`src/rtl/load_seq_pkg.sv`:
```
// Shared types for the load sequencer: FSM state encoding and the queued command.
// Hold fields are stored at HOLD_MAX_W bits so one struct serves any HOLD_W <= HOLD_MAX_W.
// No logic; imported by ldseq_fifo and load_sequencer.
package load_seq_pkg;

    // Width of the downstream counter's load value.
    localparam int CNT_W      = 4;
    // Widest supported hold-off count; narrower HOLD_W values are zero-extended.
    localparam int HOLD_MAX_W = 16;

    typedef enum logic [1:0] {
        IDLE = 2'd0,
        LOAD = 2'd1,
        HOLD = 2'd2
    } ldseq_state_t;

    typedef struct packed {
        logic [CNT_W-1:0]      value;
        logic [HOLD_MAX_W-1:0] hold;
    } ldseq_cmd_t;

endpackage

```
`src/rtl/ldseq_fifo.sv`:
```
// Synchronous command FIFO for the load sequencer (DEPTH entries, power of two, >= 2).
// Ports: push/wr_data in, pop/rd_data out (rd_data is the head, valid while !empty),
//        full/empty flags and level; async active-high reset empties it.
// Pointers wrap modulo DEPTH; a separate level count keeps full/empty unambiguous.
module ldseq_fifo
    import load_seq_pkg::*;
#(
    parameter  int DEPTH = 4,
    localparam int AW    = $clog2(DEPTH),
    localparam int LW    = AW + 1
) (
    input  logic          clk,
    input  logic          reset,
    input  logic          push,
    input  ldseq_cmd_t    wr_data,
    input  logic          pop,
    output ldseq_cmd_t    rd_data,
    output logic          full,
    output logic          empty,
    output logic [LW-1:0] level
);

    localparam logic [AW-1:0] PTR_ONE  = AW'(1);
    localparam logic [LW-1:0] LVL_ONE  = LW'(1);
    localparam logic [LW-1:0] LVL_FULL = LW'(DEPTH);

    ldseq_cmd_t    mem [DEPTH];
    logic [AW-1:0] wr_ptr;
    logic [AW-1:0] rd_ptr;
    logic          push_ok;
    logic          pop_ok;

    // Overflow/underflow requests are ignored rather than corrupting state.
    assign push_ok = push && !full;
    assign pop_ok  = pop && !empty;

    always_ff @(posedge clk) begin
        if (push_ok) begin
            mem[wr_ptr] <= wr_data;
        end
    end

    always_ff @(posedge clk or posedge reset) begin
        if (reset) begin
            wr_ptr <= '0;
            rd_ptr <= '0;
            level  <= '0;
        end else begin
            if (push_ok) begin
                wr_ptr <= wr_ptr + PTR_ONE;
            end
            if (pop_ok) begin
                rd_ptr <= rd_ptr + PTR_ONE;
            end
            case ({push_ok, pop_ok})
                2'b10:   level <= level + LVL_ONE;
                2'b01:   level <= level - LVL_ONE;
                default: level <= level;
            endcase
        end
    end

    assign rd_data = mem[rd_ptr];
    assign full    = (level == LVL_FULL);
    assign empty   = (level == '0);

endmodule

```
`src/rtl/load_sequencer.sv`:
```
// Load sequencer: queues {value, hold} commands and replays each as a one-cycle
// registered ld/ldvalue pulse to the 4-bit loadable counter, followed by exactly
// `hold` idle cycles before the next pulse. Command accepted on edge k with the
// block idle gives ld=1 between edges k+1 and k+2 (no bypass).
// Ports: clk, reset (async, active high); cmd_valid/cmd_ready/cmd_value/cmd_hold
// command handshake (cmd_ready = !full); ld/ldvalue to the counter; busy; fifo_level.
// Optional macro LDSEQ_REPEAT_EN adds input repeat_en: when set and the queue is
// empty, the last command is reissued periodically instead of going idle. The port
// is not called `repeat` because that word is a reserved SystemVerilog keyword.
// HOLD_W must not exceed load_seq_pkg::HOLD_MAX_W.
module load_sequencer
    import load_seq_pkg::*;
#(
    parameter  int DEPTH  = 4,
    parameter  int HOLD_W = 8,
    localparam int LW     = $clog2(DEPTH) + 1
) (
    input  logic              clk,
    input  logic              reset,
    input  logic              cmd_valid,
    output logic              cmd_ready,
    input  logic [CNT_W-1:0]  cmd_value,
    input  logic [HOLD_W-1:0] cmd_hold,
`ifdef LDSEQ_REPEAT_EN
    input  logic              repeat_en,
`endif
    output logic              ld,
    output logic [CNT_W-1:0]  ldvalue,
    output logic              busy,
    output logic [LW-1:0]     fifo_level
);

    localparam logic [HOLD_MAX_W-1:0] HOLD_ONE = HOLD_MAX_W'(1);

    ldseq_state_t          state;
    ldseq_state_t          state_nxt;
    logic [HOLD_MAX_W-1:0] hold_lat;   // hold of the most recently issued command
    logic [HOLD_MAX_W-1:0] hold_cnt;
    logic [HOLD_MAX_W-1:0] cnt_nxt;
    logic                  pop;
    logic                  push;
    logic                  fifo_full;
    logic                  fifo_empty;
    logic                  rpt;
    ldseq_cmd_t            wr_cmd;
    ldseq_cmd_t            head;

`ifdef LDSEQ_REPEAT_EN
    assign rpt = repeat_en;
`else
    assign rpt = 1'b0;
`endif

    assign cmd_ready    = !fifo_full;
    assign push         = cmd_valid && cmd_ready;
    assign wr_cmd.value = cmd_value;
    assign wr_cmd.hold  = HOLD_MAX_W'(cmd_hold);

    ldseq_fifo #(
        .DEPTH (DEPTH)
    ) u_fifo (
        .clk     (clk),
        .reset   (reset),
        .push    (push),
        .wr_data (wr_cmd),
        .pop     (pop),
        .rd_data (head),
        .full    (fifo_full),
        .empty   (fifo_empty),
        .level   (fifo_level)
    );

    // Next state. Every entry into LOAD either pops the FIFO head or, when
    // repeating, reuses the latched value/hold (which are simply left alone).
    always_comb begin
        state_nxt = state;
        cnt_nxt   = hold_cnt;
        pop       = 1'b0;
        case (state)
            IDLE: begin
                if (!fifo_empty) begin
                    state_nxt = LOAD;
                    pop       = 1'b1;
                end
            end
            LOAD: begin
                if (hold_lat != '0) begin
                    // Counter runs hold-1 .. 0, giving exactly `hold` ld=0 cycles.
                    state_nxt = HOLD;
                    cnt_nxt   = hold_lat - HOLD_ONE;
                end else if (!fifo_empty) begin
                    state_nxt = LOAD;
                    pop       = 1'b1;
                end else if (rpt) begin
                    state_nxt = LOAD;
                end else begin
                    state_nxt = IDLE;
                end
            end
            HOLD: begin
                if (hold_cnt != '0) begin
                    cnt_nxt = hold_cnt - HOLD_ONE;
                end else if (!fifo_empty) begin
                    state_nxt = LOAD;
                    pop       = 1'b1;
                end else if (rpt) begin
                    state_nxt = LOAD;
                end else begin
                    state_nxt = IDLE;
                end
            end
            default: begin
                state_nxt = IDLE;
                cnt_nxt   = '0;
            end
        endcase
    end

    always_ff @(posedge clk or posedge reset) begin
        if (reset) begin
            state    <= IDLE;
            hold_cnt <= '0;
            hold_lat <= '0;
            ld       <= 1'b0;
            ldvalue  <= '0;
        end else begin
            state    <= state_nxt;
            hold_cnt <= cnt_nxt;
            ld       <= (state_nxt == LOAD);
            if (pop) begin
                ldvalue  <= head.value;
                hold_lat <= head.hold;
            end
        end
    end

    assign busy = !fifo_empty || (state != IDLE);

endmodule
```
`config.mk`:
```
export PLATFORM = asap7
export DESIGN_NAME = load_sequencer
export DESIGN_NICKNAME = d
export VERILOG_FILES = /design/src/rtl/load_seq_pkg.sv /design/src/rtl/ldseq_fifo.sv /design/src/rtl/load_sequencer.sv
export SDC_FILE = /design/constraint.sdc
export NUM_CORES = 1
export LEC_CHECK = 0
export ABC_AREA = 1
export ABC_CLOCK_PERIOD_IN_PS = 620
export BUFFER_PORTS_ARGS = -buffer_cell BUFx2_ASAP7_75t_R
export CORE_MARGIN = 1
export CORE_UTILIZATION = 55
export CORNER = TC
export DETAILED_ROUTE_END_ITERATION = 16
export PLACE_DENSITY_LB_ADDON = 0.05
export SYNTH_ARGS = -nofsm -noshare
export SYNTH_HDL_FRONTEND = slang
export SYNTH_HIERARCHICAL = 1
export SYNTH_MINIMUM_KEEP_SIZE = 0
export SYNTH_SLANG_ARGS = --single-unit
```
`constraint.sdc`:
```
# times in ps, capacitances in fF
create_clock -name clk -period 620 [get_ports clk]
set_input_delay 62 -clock clk [delete_from_list [all_inputs] [get_ports clk]]
set_output_delay 62 -clock clk [all_outputs]
set_load 1 [all_outputs]
```
### Word level (Yosys, flattened, before mapping)

Memory sizes are Yosys's and may differ from the RTL's. A register that Yosys moved wholly into a read port is not among the register bits.
Index checks and enable logic that the tools add are counted.

| cells by class | value |
|---|---|
| reduce and logical (&&, ||, !) cells | 13 |
| bitwise operators | 1 |
| $add $sub $neg | 6 |
| mux-type cells | 15 |
| equal/unequal tests | 8 |

Operator list:

| cell | number |
|---|---|
| $pmux 16 s3 | 1 |
| $mux 16 | 2 |
| $reduce_bool 16->1 | 2 |
| $sub 16x1->16 const B | 2 |
| $eq 2x1->1 const B | 3 |
| $mux 1 | 6 |
| $mux 2 | 3 |
| $pmux 2 s3 | 1 |
| $pmux 3 s2 | 1 |
| $add 2x1->2 const B | 2 |
| $eq 2x2->1 const B | 2 |
| $ne 2x2->1 const B | 2 |
| $reduce_bool 2->1 | 2 |
| $add 3x1->3 const B | 1 |
| $eq 3x3->1 const B | 1 |
| $logic_and 1x1->1 | 3 |
| $logic_not 3->1 | 1 |
| $pmux 1 s3 | 1 |
| $reduce_and 3->1 | 1 |
| $sub 3x1->3 const B | 1 |
| $logic_not 1->1 | 2 |
| $logic_not 2->1 | 1 |
| $logic_or 1x1->1 | 1 |
| $not 1->1 | 1 |

| storage, ports and cells | value |
|---|---|
| bits of input ports | 15 |
| memories | 1 |
| logic and storage cells | 51 |
| RAM bits | 48 |
| output and inout port bits | 10 |
| bits in registers | 42 |

Memories:

| memory | words | width | rd ports | clocked after memory_dff | write ports | line | text |
|---|---|---|---|---|---|---|---|
| u_fifo.mem | 4 | 12 | 1 | 1 | 1 | ldseq_fifo.sv:27 | `ldseq_cmd_t mem [DEPTH];` |

### Logic depth before layout (Yosys ltp)

Gate-level depths: netlist (run 1).

| depth | value |
|---|---|
| word-level depth | 7 |
| depth in mapped cells | 11 |
| depth with buffers taken out | 10 |

### Cells and area by module

Netlist (run 1), hierarchy kept.

By module, submodules not included:

| module | cells each | instances | area each (um^2) |
|---|---|---|---|
| ldseq_fifo | 417 | 1 | 56.891 |
| load_sequencer | 327 | 1 | 43.507 |

### Worst setup path before layout (run 1)

Ideal clock, no wire load.

| timing | value |
|---|---|
| path kind | register -> register |
| start point | register state[1] |
| end point | register u_fifo.level[1] |
| path buffers | 3 |
| arrival time | 314.0 ps |
| path slack | 282.0 ps |
| clock period less this slack | 338.0 ps |
| stages on the path, launching flop included | 12 |
| required time | 596.1 ps |
| cells stage by stage | DFFASRHQNx1 > BUFx12f > CKINVDCx16 > BUFx12f > NOR3x1 > INVx1 > AOI21x1 > BUFx3 > OAI21x1 > XOR2x2 > NOR2x1 > AOI21x1 |

| on the way | value |
|---|---|
| cells in the longest elaborated chain, start to end | 5 |
| elaborated cells between the ends (all ways) | 9 |
| classes of those cells | eq/ne: 4; mux: 2; reduce/logical: 3 |

Ends and longest elaborated chain:

| what | line | text |
|---|---|---|
| start, declared | load_sequencer.sv:35 | `ldseq_state_t state;` |
| start signal, assigned | load_sequencer.sv:127 | `state <= state_nxt;` |
| $eq 2x2->1 (tied with other cells) | load_sequencer.sv:79 | `case (state)` |
| $pmux 1 s3 (*) | load_sequencer.sv:79 |  |
| net pop | load_sequencer.sv:40 | `logic pop;` |
| $logic_and 1x1->1 (*) | ldseq_fifo.sv:35 | `assign pop_ok = pop && !empty;` |
| $eq 2x1->1 or $eq 2x2->1 (tied branches) | ldseq_fifo.sv:55 | `case ({push_ok, pop_ok})` |
| $pmux 3 s2 or $reduce_bool 2->1 (tied branches) | - |  |
| end signal, assigned | ldseq_fifo.sv:56 | `2'b10: level <= level + LVL_ONE;` |
| end signal, assigned | ldseq_fifo.sv:57 | `2'b01: level <= level - LVL_ONE;` |
| end signal, assigned | ldseq_fifo.sv:58 | `default: level <= level;` |
| end, declared | ldseq_fifo.sv:20 | `output logic [LW-1:0] level` |

Mark *: on every way through the listed nets, which the timed path passes. The rest lies on a longest branch.
A chain may end at the register's enable or synchronous reset.

### Worst setup path after layout (run 1)

| timing | value |
|---|---|
| start point | register u_fifo.level[1] |
| end point | memory u_fifo/mem[3][19] in the netlist's numbering |

| on the way | value |
|---|---|
| cells in the longest elaborated chain, start to end | 6 |

Ends and longest elaborated chain:

| what | line | text |
|---|---|---|
| $eq 3x3->1 | ldseq_fifo.sv:64 | `assign full = (level == LVL_FULL);` |
| net fifo_full | load_sequencer.sv:42 | `logic fifo_full;` |
| $logic_not 1->1 | load_sequencer.sv:54 | `assign cmd_ready = !fifo_full;` |
| $logic_and 1x1->1 | load_sequencer.sv:55 | `assign push = cmd_valid && cmd_ready;` |
| net push | load_sequencer.sv:41 | `logic push;` |
| $logic_and 1x1->1 | ldseq_fifo.sv:34 | `assign push_ok = push && !full;` |
| $mux 1 | ldseq_fifo.sv:38 | `if (push_ok) begin` |
| $mux 1 (not written as such) | ldseq_fifo.sv:39 | `mem[wr_ptr] <= wr_data;` |
| end, declared | ldseq_fifo.sv:27 |  |

The timed path passes the listed nets, and every way through them passes these cells.

==> flow_metrics.py, run 1 <==
metrics = {
    "outcome": {
        "outcome": "finished clean",
    },
    "worst_hold_path": {
        "worstHoldEndpoint": "u_fifo/mem[2][17]",
        "holdPathStages": 3,
        "min_from": "cmd_value[1]",
        "hold_path_class": "in -> reg",
    },
    "pwr": {
        "internal_power_w": 0.000657,
        "peakVddDrop_v": 0.00257,
        "p_clk_share_pct": 31.1,
        "p_comb_share_pct": 24.4,
        "power_leakage_nw": 95.2,
        "seqPwrFrac_pct": 44.5,
        "p_sw_share_pct": 31.9,
        "power.density_nw_per_um2": 8660,
        "p_sw_w": 0.000308,
    },
    "clock_network": {
        "clk_latency_ps": 83,
        "cts_tree": "done",
        "cts-root-buf": "BUFx4",
        "ctsHtreeMaxLevel": 4,
        "clock-sinks": 125,
        "numCtsBuffers": 17,
        "clk_path_buf_depth": 2,
        "clk_pin_slew_ps": 17,
        "cts_setup_buffers": 0,
        "cts_resized": 0,
    },
    "final_layout": {
        "final_core_util_pct": 62.7,
        "final_cell_area_um2": 111,
        "fin_nets": 845,
        "final_cells": 941,
        "drive_gt1_share_pct": 12.2,
        "diodes": 0,
        "synthToLayoutAreaGrowth_pct": 11.0,
    },
    "critical_path": {
        "path_max_fanout": 33,
        "crit_type": "reg -> reg",
        "cp_slowest_cell": "NAND2x2",
        "crit_arrival_ps": 481,
        "required_ps": 688,
        "cp_common_cell": "NOR2x1",
        "timing.rr.end": "u_fifo/mem[3][19]",
        "crit_path_start_kind": "flip-flop",
        "r2r_cells": 10,
        "r2r-start": "u_fifo/level[1]",
        "rrSetupSlack_ps": 206,
        "cp-end-kind": "flip-flop",
        "slowest_delay_ps": 83,
        "path_cells": "NAND2x2 > NOR2x1 > INVx1 > AND2x2 > OAI21x1 > NOR2x1 > NAND2x2 > BUFx3 > NOR2x1 > AOI21x1",
    },
    "sta": {
        "tightest_slew_ps": 206,
        "finalSetupViolCount": 0,
        "setup_slack_ps": 206,
        "finalCritPeriodShare_pct": 66.7,
        "min_period_ps": 414,
        "final.setup.tns_ps": 0,
        "max_freq_ghz": 2.42,
        "drv_slew": 0,
        "hold_viol": 0,
        "max_slew_margin_pct": 35.8,
        "finalClockSkew_ps": 5.59,
        "rsz0062_at_grt": "no",
    },
    "drt": {
        "wl_per_cell_um": 1.83,
        "detail-route-antenna-nets": 0,
        "routed_via_density": 6.79,
        "drc": 0,
        "wl_m3_um": 895,
        "wl_m2_um": 701,
        "highest_layer": "M5",
        "drt_wl_total_um": 1720,
        "vias": 6385,
        "firstDrtPassIters": 4,
        "drt_iter0_drc": 136,
        "dr_wl_m4_um": 96,
    },
    "die": {
        "die_x_um": 15.5,
        "io_pins": 25,
        "die_y_um": 15.5,
        "num_rows": 49,
        "dieArea_um2": 241,
        "core-area_um2": 178,
        "start_util_pct": 56.4,
    },
    "global_route": {
        "grt_pass1_wl_um": 2880,
        "grt-ovfl-total": 0,
        "grt_usage_pct": 9.09,
        "grt_pass1_vias": 6087,
        "grt_max_degree": 42,
    },
    "synth": {
        "ys.flop_type": "DFFHQNx1",
        "async_flop_share_pct": 36.0,
        "ys_seq_area_share_pct": 40.2,
        "ys_types": 30,
        "syn_inst": 744,
        "syn_area_um2": 100,
        "ys_top_cells_by_area": "DFFHQNx1 23%, DFFASRHQNx1 17%, AO21x1 10%, NAND2x1 9.0%, NOR2x1 8.8%",
        "ys_warn_count": 33,
        "yosysTopAreaCellShare_pct": 23.2,
        "yosysTopAreaCell": "DFFHQNx1",
        "syn_area_per_cell_um2": 0.135,
        "ys_ff_latch": 125,
    },
    "placed_design": {
        "dpl_cell_area_um2": 105,
        "port_buffers": 24,
        "dp_slack_ps": 210,
        "gp_congestion": 0.601,
        "place_inst": 908,
        "hpwl_um": 1170,
    },
    "job": {
        "drv_cap": 0,
    },
}
repair_timing:
item / 4_1_cts / 5_1_grt
hold buffers: 1 / 0
setup endpoints to repair: 0 / 0
hold endpoints to repair: 7 / 0
power by group through the flow:
stage | Clock, W | Combinational, W | Sequential (W)
5_1_grt | 0.000310 | 0.000249 | 0.000435
4_1_cts | 0.000302 | 0.000237 | 0.000430
3_3_place_gp | 0 | 0.000231 | 0.000436
2_1_floorplan | 0 | 0.000217 | 0.000431
3_5_place_dp | 0 | 0.000236 | 0.000438
6_report | 0.000300 | 0.000235 | 0.000430
synth_stat cells (4+ instances only):
master	number
AND2x2	10
BUFx12f	4
AO21x1	116
BUFx2	20
NAND3x1	16
DFFASRHQNx1	45
NAND2x1	103
BUFx3	17
OAI21x1	68
DFFHQNx1	80
XOR2x2	6
AND4x1	9
INVx1	42
NOR2x1	101
AOI21x1	67
AOI22x1	6
NAND2x2	8
sequential cells by signal (all words and copies together), names as in the netlist:
| register | flops |
|---|---|
| hold_lat | 16 |
| u_fifo/wr_ptr | 2 |
| u_fifo/level | 3 |
| hold_cnt | 16 |
| u_fifo/mem | 80 |
| u_fifo/rd_ptr | 2 |
| state | 2 |
| ldvalue | 4 |
routing by layer:
metal | up-vias | GRT usage, %
M7 | - | 0
M6 | 0 | 0
M5 | 0 | 1.89
M4 | 38 | 2.44
M3 | 247 | 19.2
M2 | 3548 | 20.6
M1 | 2552 | -
critical path: cells and delay by family, from the launching register on:
kind / cells / cell delay [ps]
AND/OR/NAND/NOR: 6 / 201
AO/OA/AOI/OAI: 2 / 32
buffers and inverters: 2 / 70
flip-flops: 1 / 75
final cells by class:
cell class | instances | area (um^2)
clock inverter | 9 | 1.36
tap | 98 | 2.86
multi-input combinational | 524 | 52.8
clock buffer | 23 | 5.21
inverter | 47 | 2.55
sequential | 125 | 40.4
fill | 946 | 66.4
timing repair buffer | 38 | 2.96
tie | 77 | 3.37
worst max path at each step:
stage                          from           endpoint  slack (ps)  cells after the start
floorplan                  state[1]    u_fifo/level[1]         282                     11
global placement    u_fifo/level[1]   u_fifo/mem[3][7]         222                     10
detailed placement  u_fifo/level[1]   u_fifo/mem[3][7]         210                     10
CTS                 u_fifo/level[1]  u_fifo/mem[3][18]         210                     10
global route        u_fifo/level[1]   u_fifo/mem[3][7]         191                     10
finish              u_fifo/level[1]  u_fifo/mem[3][19]         206                     10
cells in the final DEF (no fill, tap or decap), types with 4 or more instances in the layout:
cell type	count
DFFHQNx1	80
TIELOx1	32
INVx1	42
BUFx3	13
NAND2x2	8
TIEHIx1	45
AOI21x1	67
NAND2x1	103
BUFx10	18
XOR2x2	6
NOR2x1	101
AND4x1	9
OAI21x1	68
AOI22x1	6
BUFx2	25
NAND3x1	16
AND2x2	10
INVx6	4
DFFASRHQNx1	45
AO21x1	116
through the flow:
step | hold slack (ps) | power [W]
after global placement | 51.6 | 0.000667
after global routing | 0.441 | 0.000994
after floorplan | 50.5 | 0.000648
after CTS | 3.14 | 0.000970
final | 5.67 | 0.000965
after detailed placement | 52.1 | 0.000673
logic make-up after synthesis:
| family | Yosys count | synth area share [%] |
|---|---|---|
| AO/OA/AOI/OAI | 259 | 27.0 |
| XOR/XNOR | 6 | 0.958 |
| buffers and inverters | 92 | 7.07 |
| flip-flops | 125 | 40.2 |
| other | 3 | 0.131 |
| AND/OR/NAND/NOR | 259 | 24.7 |
No activity file was read; power rests on OpenSTA's default activity.
==> run 2: changes to the inputs <==
--- a/config.mk
+++ b/config.mk
@@ -5,8 +5,8 @@
 export SDC_FILE = /design/constraint.sdc
 export NUM_CORES = 1
 export LEC_CHECK = 0
-export ABC_AREA = 1
-export ABC_CLOCK_PERIOD_IN_PS = 620
+export ABC_AREA = 0
+export ABC_CLOCK_PERIOD_IN_PS = 430
 export BUFFER_PORTS_ARGS = -buffer_cell BUFx2_ASAP7_75t_R
 export CORE_MARGIN = 1
 export CORE_UTILIZATION = 55
==> constraint.sdc (replaced) <==
# times in ps, capacitances in fF
create_clock -name clk -period 430 [get_ports clk]
set_input_delay 43 -clock clk [delete_from_list [all_inputs] [get_ports clk]]
set_output_delay 43 -clock clk [all_outputs]
set_load 1 [all_outputs]
==> run 2 against run 1 <==
Against the previous run:
- worst setup slack worse by 150 ps
- clock skew hardly changed
- register-to-register slack worse by 150 ps
- power is 140% higher
- fmax is 12% higher
- clock power is 31% higher
- via count is 4.5% lower
- final cell count is 2.9% lower
- hold slack worse by 0.69 ps
- synthesized cell count is 5.1% lower
- global-route usage hardly changed
- sequential power is 85% higher
- highest routed layer unchanged
==> flow_metrics.py, run 2 <==
metrics = {
    "outcome": {
        "outcome": "finished clean",
    },
    "pwr": {
        "internal_power_w": 0.00149,
        "power_leakage_nw": 78.6,
        "seqPwrFrac_pct": 34.4,
        "p_clk_share_pct": 17.0,
        "peakVddDrop_v": 0.00614,
        "p_sw_w": 0.000825,
        "p_sw_share_pct": 35.7,
        "p_comb_share_pct": 48.6,
        "power.density_nw_per_um2": 21900,
    },
    "final_layout": {
        "fin_nets": 820,
        "layout_commonest_cell": "DFFHQNx1",
        "diodes": 0,
        "final_cell_mix": "80 x DFFHQNx1, 78 x AO21x2, 74 x NOR2x1, 68 x INVx1, 65 x NAND2x1",
        "top_register": "u_fifo/mem",
        "fill_cells": 909,
        "final_cell_area_um2": 106,
        "final_cells": 914,
        "synthToLayoutAreaGrowth_pct": 10.9,
        "reg_top3": "u_fifo/mem (80), hold_cnt (16), hold_lat (16)",
        "largest_reg_flops": 80,
        "drive_gt1_share_pct": 34.6,
    },
    "sta": {
        "setup_slack_ps": 61.0,
        "drv_slew": 0,
        "max_freq_ghz": 2.71,
        "finalCritPeriodShare_pct": 85.8,
        "min_period_ps": 369,
        "final.setup.tns_ps": 0,
        "hold_viol": 0,
        "finalClockSkew_ps": 5.61,
        "rsz0062_at_grt": "no",
        "finalSetupViolCount": 0,
        "tightest_slew_ps": 188,
        "max_slew_margin_pct": 41.2,
    },
    "synth": {
        "ys_types": 42,
        "yosysTopAreaCell": "DFFHQNx1",
        "syn_inst": 706,
        "syn_area_um2": 95.2,
        "ys.flop_type": "DFFHQNx1",
        "ys_top_cells_by_area": "DFFHQNx1 25%, DFFASRHQNx1 18%, AO21x2 8.4%, NOR2x1 6.8%, NAND2x1 6.0%",
        "ys_seq_area_share_pct": 42.4,
        "ys_warn_count": 33,
        "netlist_top_cells_count": "80 x DFFHQNx1, 78 x AO21x2, 74 x NOR2x1",
        "async_flop_share_pct": 36.0,
        "yosysMostFrequentCell": "DFFHQNx1",
        "ys_ff_latch": 125,
        "yosysTopAreaCellShare_pct": 24.5,
        "syn_area_per_cell_um2": 0.135,
    },
    "placed_design": {
        "dpl_cell_area_um2": 98.8,
        "gp_congestion": 0.598,
        "hpwl_um": 1090,
        "dp_slack_ps": 68.8,
        "place_inst": 865,
        "port_buffers": 24,
    },
    "global_route": {
        "grt-ovfl-total": 0,
        "grt_pass1_wl_um": 2680,
        "grt_pass1_vias": 5821,
        "grt_max_degree": 83,
        "grt_usage_pct": 9.07,
    },
    "drt": {
        "drc": 0,
        "drt_iter0_drc": 139,
        "wl_m2_um": 651,
        "highest_layer": "M5",
        "drt_wl_total_um": 1620,
        "dr_wl_m4_um": 94,
        "wl_per_cell_um": 1.77,
        "firstDrtPassIters": 4,
        "wl_m3_um": 846,
        "vias": 6096,
        "detail-route-antenna-nets": 0,
        "routed_via_density": 6.67,
    },
    "clock_network": {
        "cts_resized": 0,
        "cts.hold.buffers_added": 15,
        "clk_latency_ps": 84,
        "ctsHtreeMaxLevel": 4,
        "clock-sinks": 125,
        "clk_pin_slew_ps": 15,
        "cts_tree": "done",
        "cts-root-buf": "BUFx4",
        "clk_path_buf_depth": 2,
        "numCtsBuffers": 17,
        "cts_setup_buffers": 0,
    },
    "critical_path": {
        "crit_path_start_kind": "flip-flop",
        "crit_type": "reg -> reg",
        "required_ps": 507,
        "cp-end-kind": "flip-flop",
        "path_max_fanout": 16,
        "crit_arrival_ps": 446,
        "rrSetupSlack_ps": 61,
    },
    "worst_hold_path": {
        "hold_path_class": "in -> reg",
    },
    "die": {
        "start_util_pct": 56.0,
        "die_x_um": 15.2,
        "num_rows": 48,
        "dieArea_um2": 230,
        "core-area_um2": 170,
        "io_pins": 25,
        "die_y_um": 15.2,
    },
    "job": {
        "drv_cap": 0,
    },
}
-- run 2: cell types whose count changed in the layout (fill, tap and decap cells not counted), moves of 27 or more --
cell,delta
NOR2x1,-27
AO21x1,-77
OAI21x1,-64
NAND2x1,-38
OA21x2,+51
AOI21x1,-64
AO21x2,+78
AND3x1,+34
-- run 2: cell families (layout without fill, tap and decap cells) --
group	count (synthesis)	after routing	synth area share, %
AOI/OAI and AO/OA	225	225	25.2
and+or+nand+nor	216	216	20.2
DFF	125	125	42.4
buffers and inverters	122	160	9.45
xor gates and xnor gates	15	15	2.57
other	3	77	0.138
-- run 2: layout make-up --
| type | instances | area, um^2 | share of cell area [%] |
|---|---|---|---|
| Sequential cell | 125 | 40.4 | 38.2 |
| Clock inverter | 9 | 0.860 | 0.815 |
| Tie cell | 77 | 3.37 | 3.19 |
| Tap cell | 96 | 2.80 | 2.65 |
| Inverter | 73 | 3.30 | 3.12 |
| Clock buffer | 23 | 4.71 | 4.46 |
| Timing Repair Buffer | 55 | 4.51 | 4.27 |
| Multi-Input combinational cell | 456 | 45.7 | 43.2 |
-- run 2: final timing paths --
| kind | startpoint | end | cells after the start |
|---|---|---|---|
| max | u_fifo/level[1] | u_fifo/mem[0][16] | 9 |
| min in group asynchronous | reset | u_fifo/rd_ptr[1] | 4 |
| min | cmd_hold[3] | u_fifo/mem[0][3] | 3 |
| min reg2reg | hold_cnt[14] | hold_cnt[14] | 1 |
| max in group asynchronous | reset | hold_cnt[1] | 4 |
| max reg2reg | u_fifo/level[1] | u_fifo/mem[0][16] | 9 |
-- run 2: critical path: stages, from the launching register on --
cell         delay (ps)
DFFASRHQNx1          88
NAND2x2              38
NOR2x1               22
INVx1                14
AND2x2               34
AND2x2               27
OA211x2              54
BUFx6f               38
NOR2x1               13
AO21x2               26
-- run 2: stage by stage --
stage	total power (W)	utilization (%)	hold slack [ps]
after global placement	0.00191	58.1	59.2
final	0.00231	62.1	4.98
after CTS	0.00231	62.0	1.57
after detailed placement	0.00192	58.1	59.8
after floorplan	0.00186	-	36.6
after global routing	0.00239	62.1	0.218
-- run 2: power groups by stage --
stage | Clock, W | Sequential (W) | Combinational (W)
after floorplan | 0 | 0.000787 | 0.00107
after global placement | 0 | 0.000804 | 0.00110
after detailed placement | 0 | 0.000804 | 0.00112
after CTS | 0.000395 | 0.000796 | 0.00112
after global routing | 0.000407 | 0.000806 | 0.00118
final | 0.000392 | 0.000795 | 0.00112
-- run 2: metal layers --
metal  vias to the layer above  GRT usage, %
M7                           -             0
M6                           0             0
M5                           0          2.10
M4                          34          2.83
M3                         235          19.4
M2                        3345          19.7
M1                        2482             -
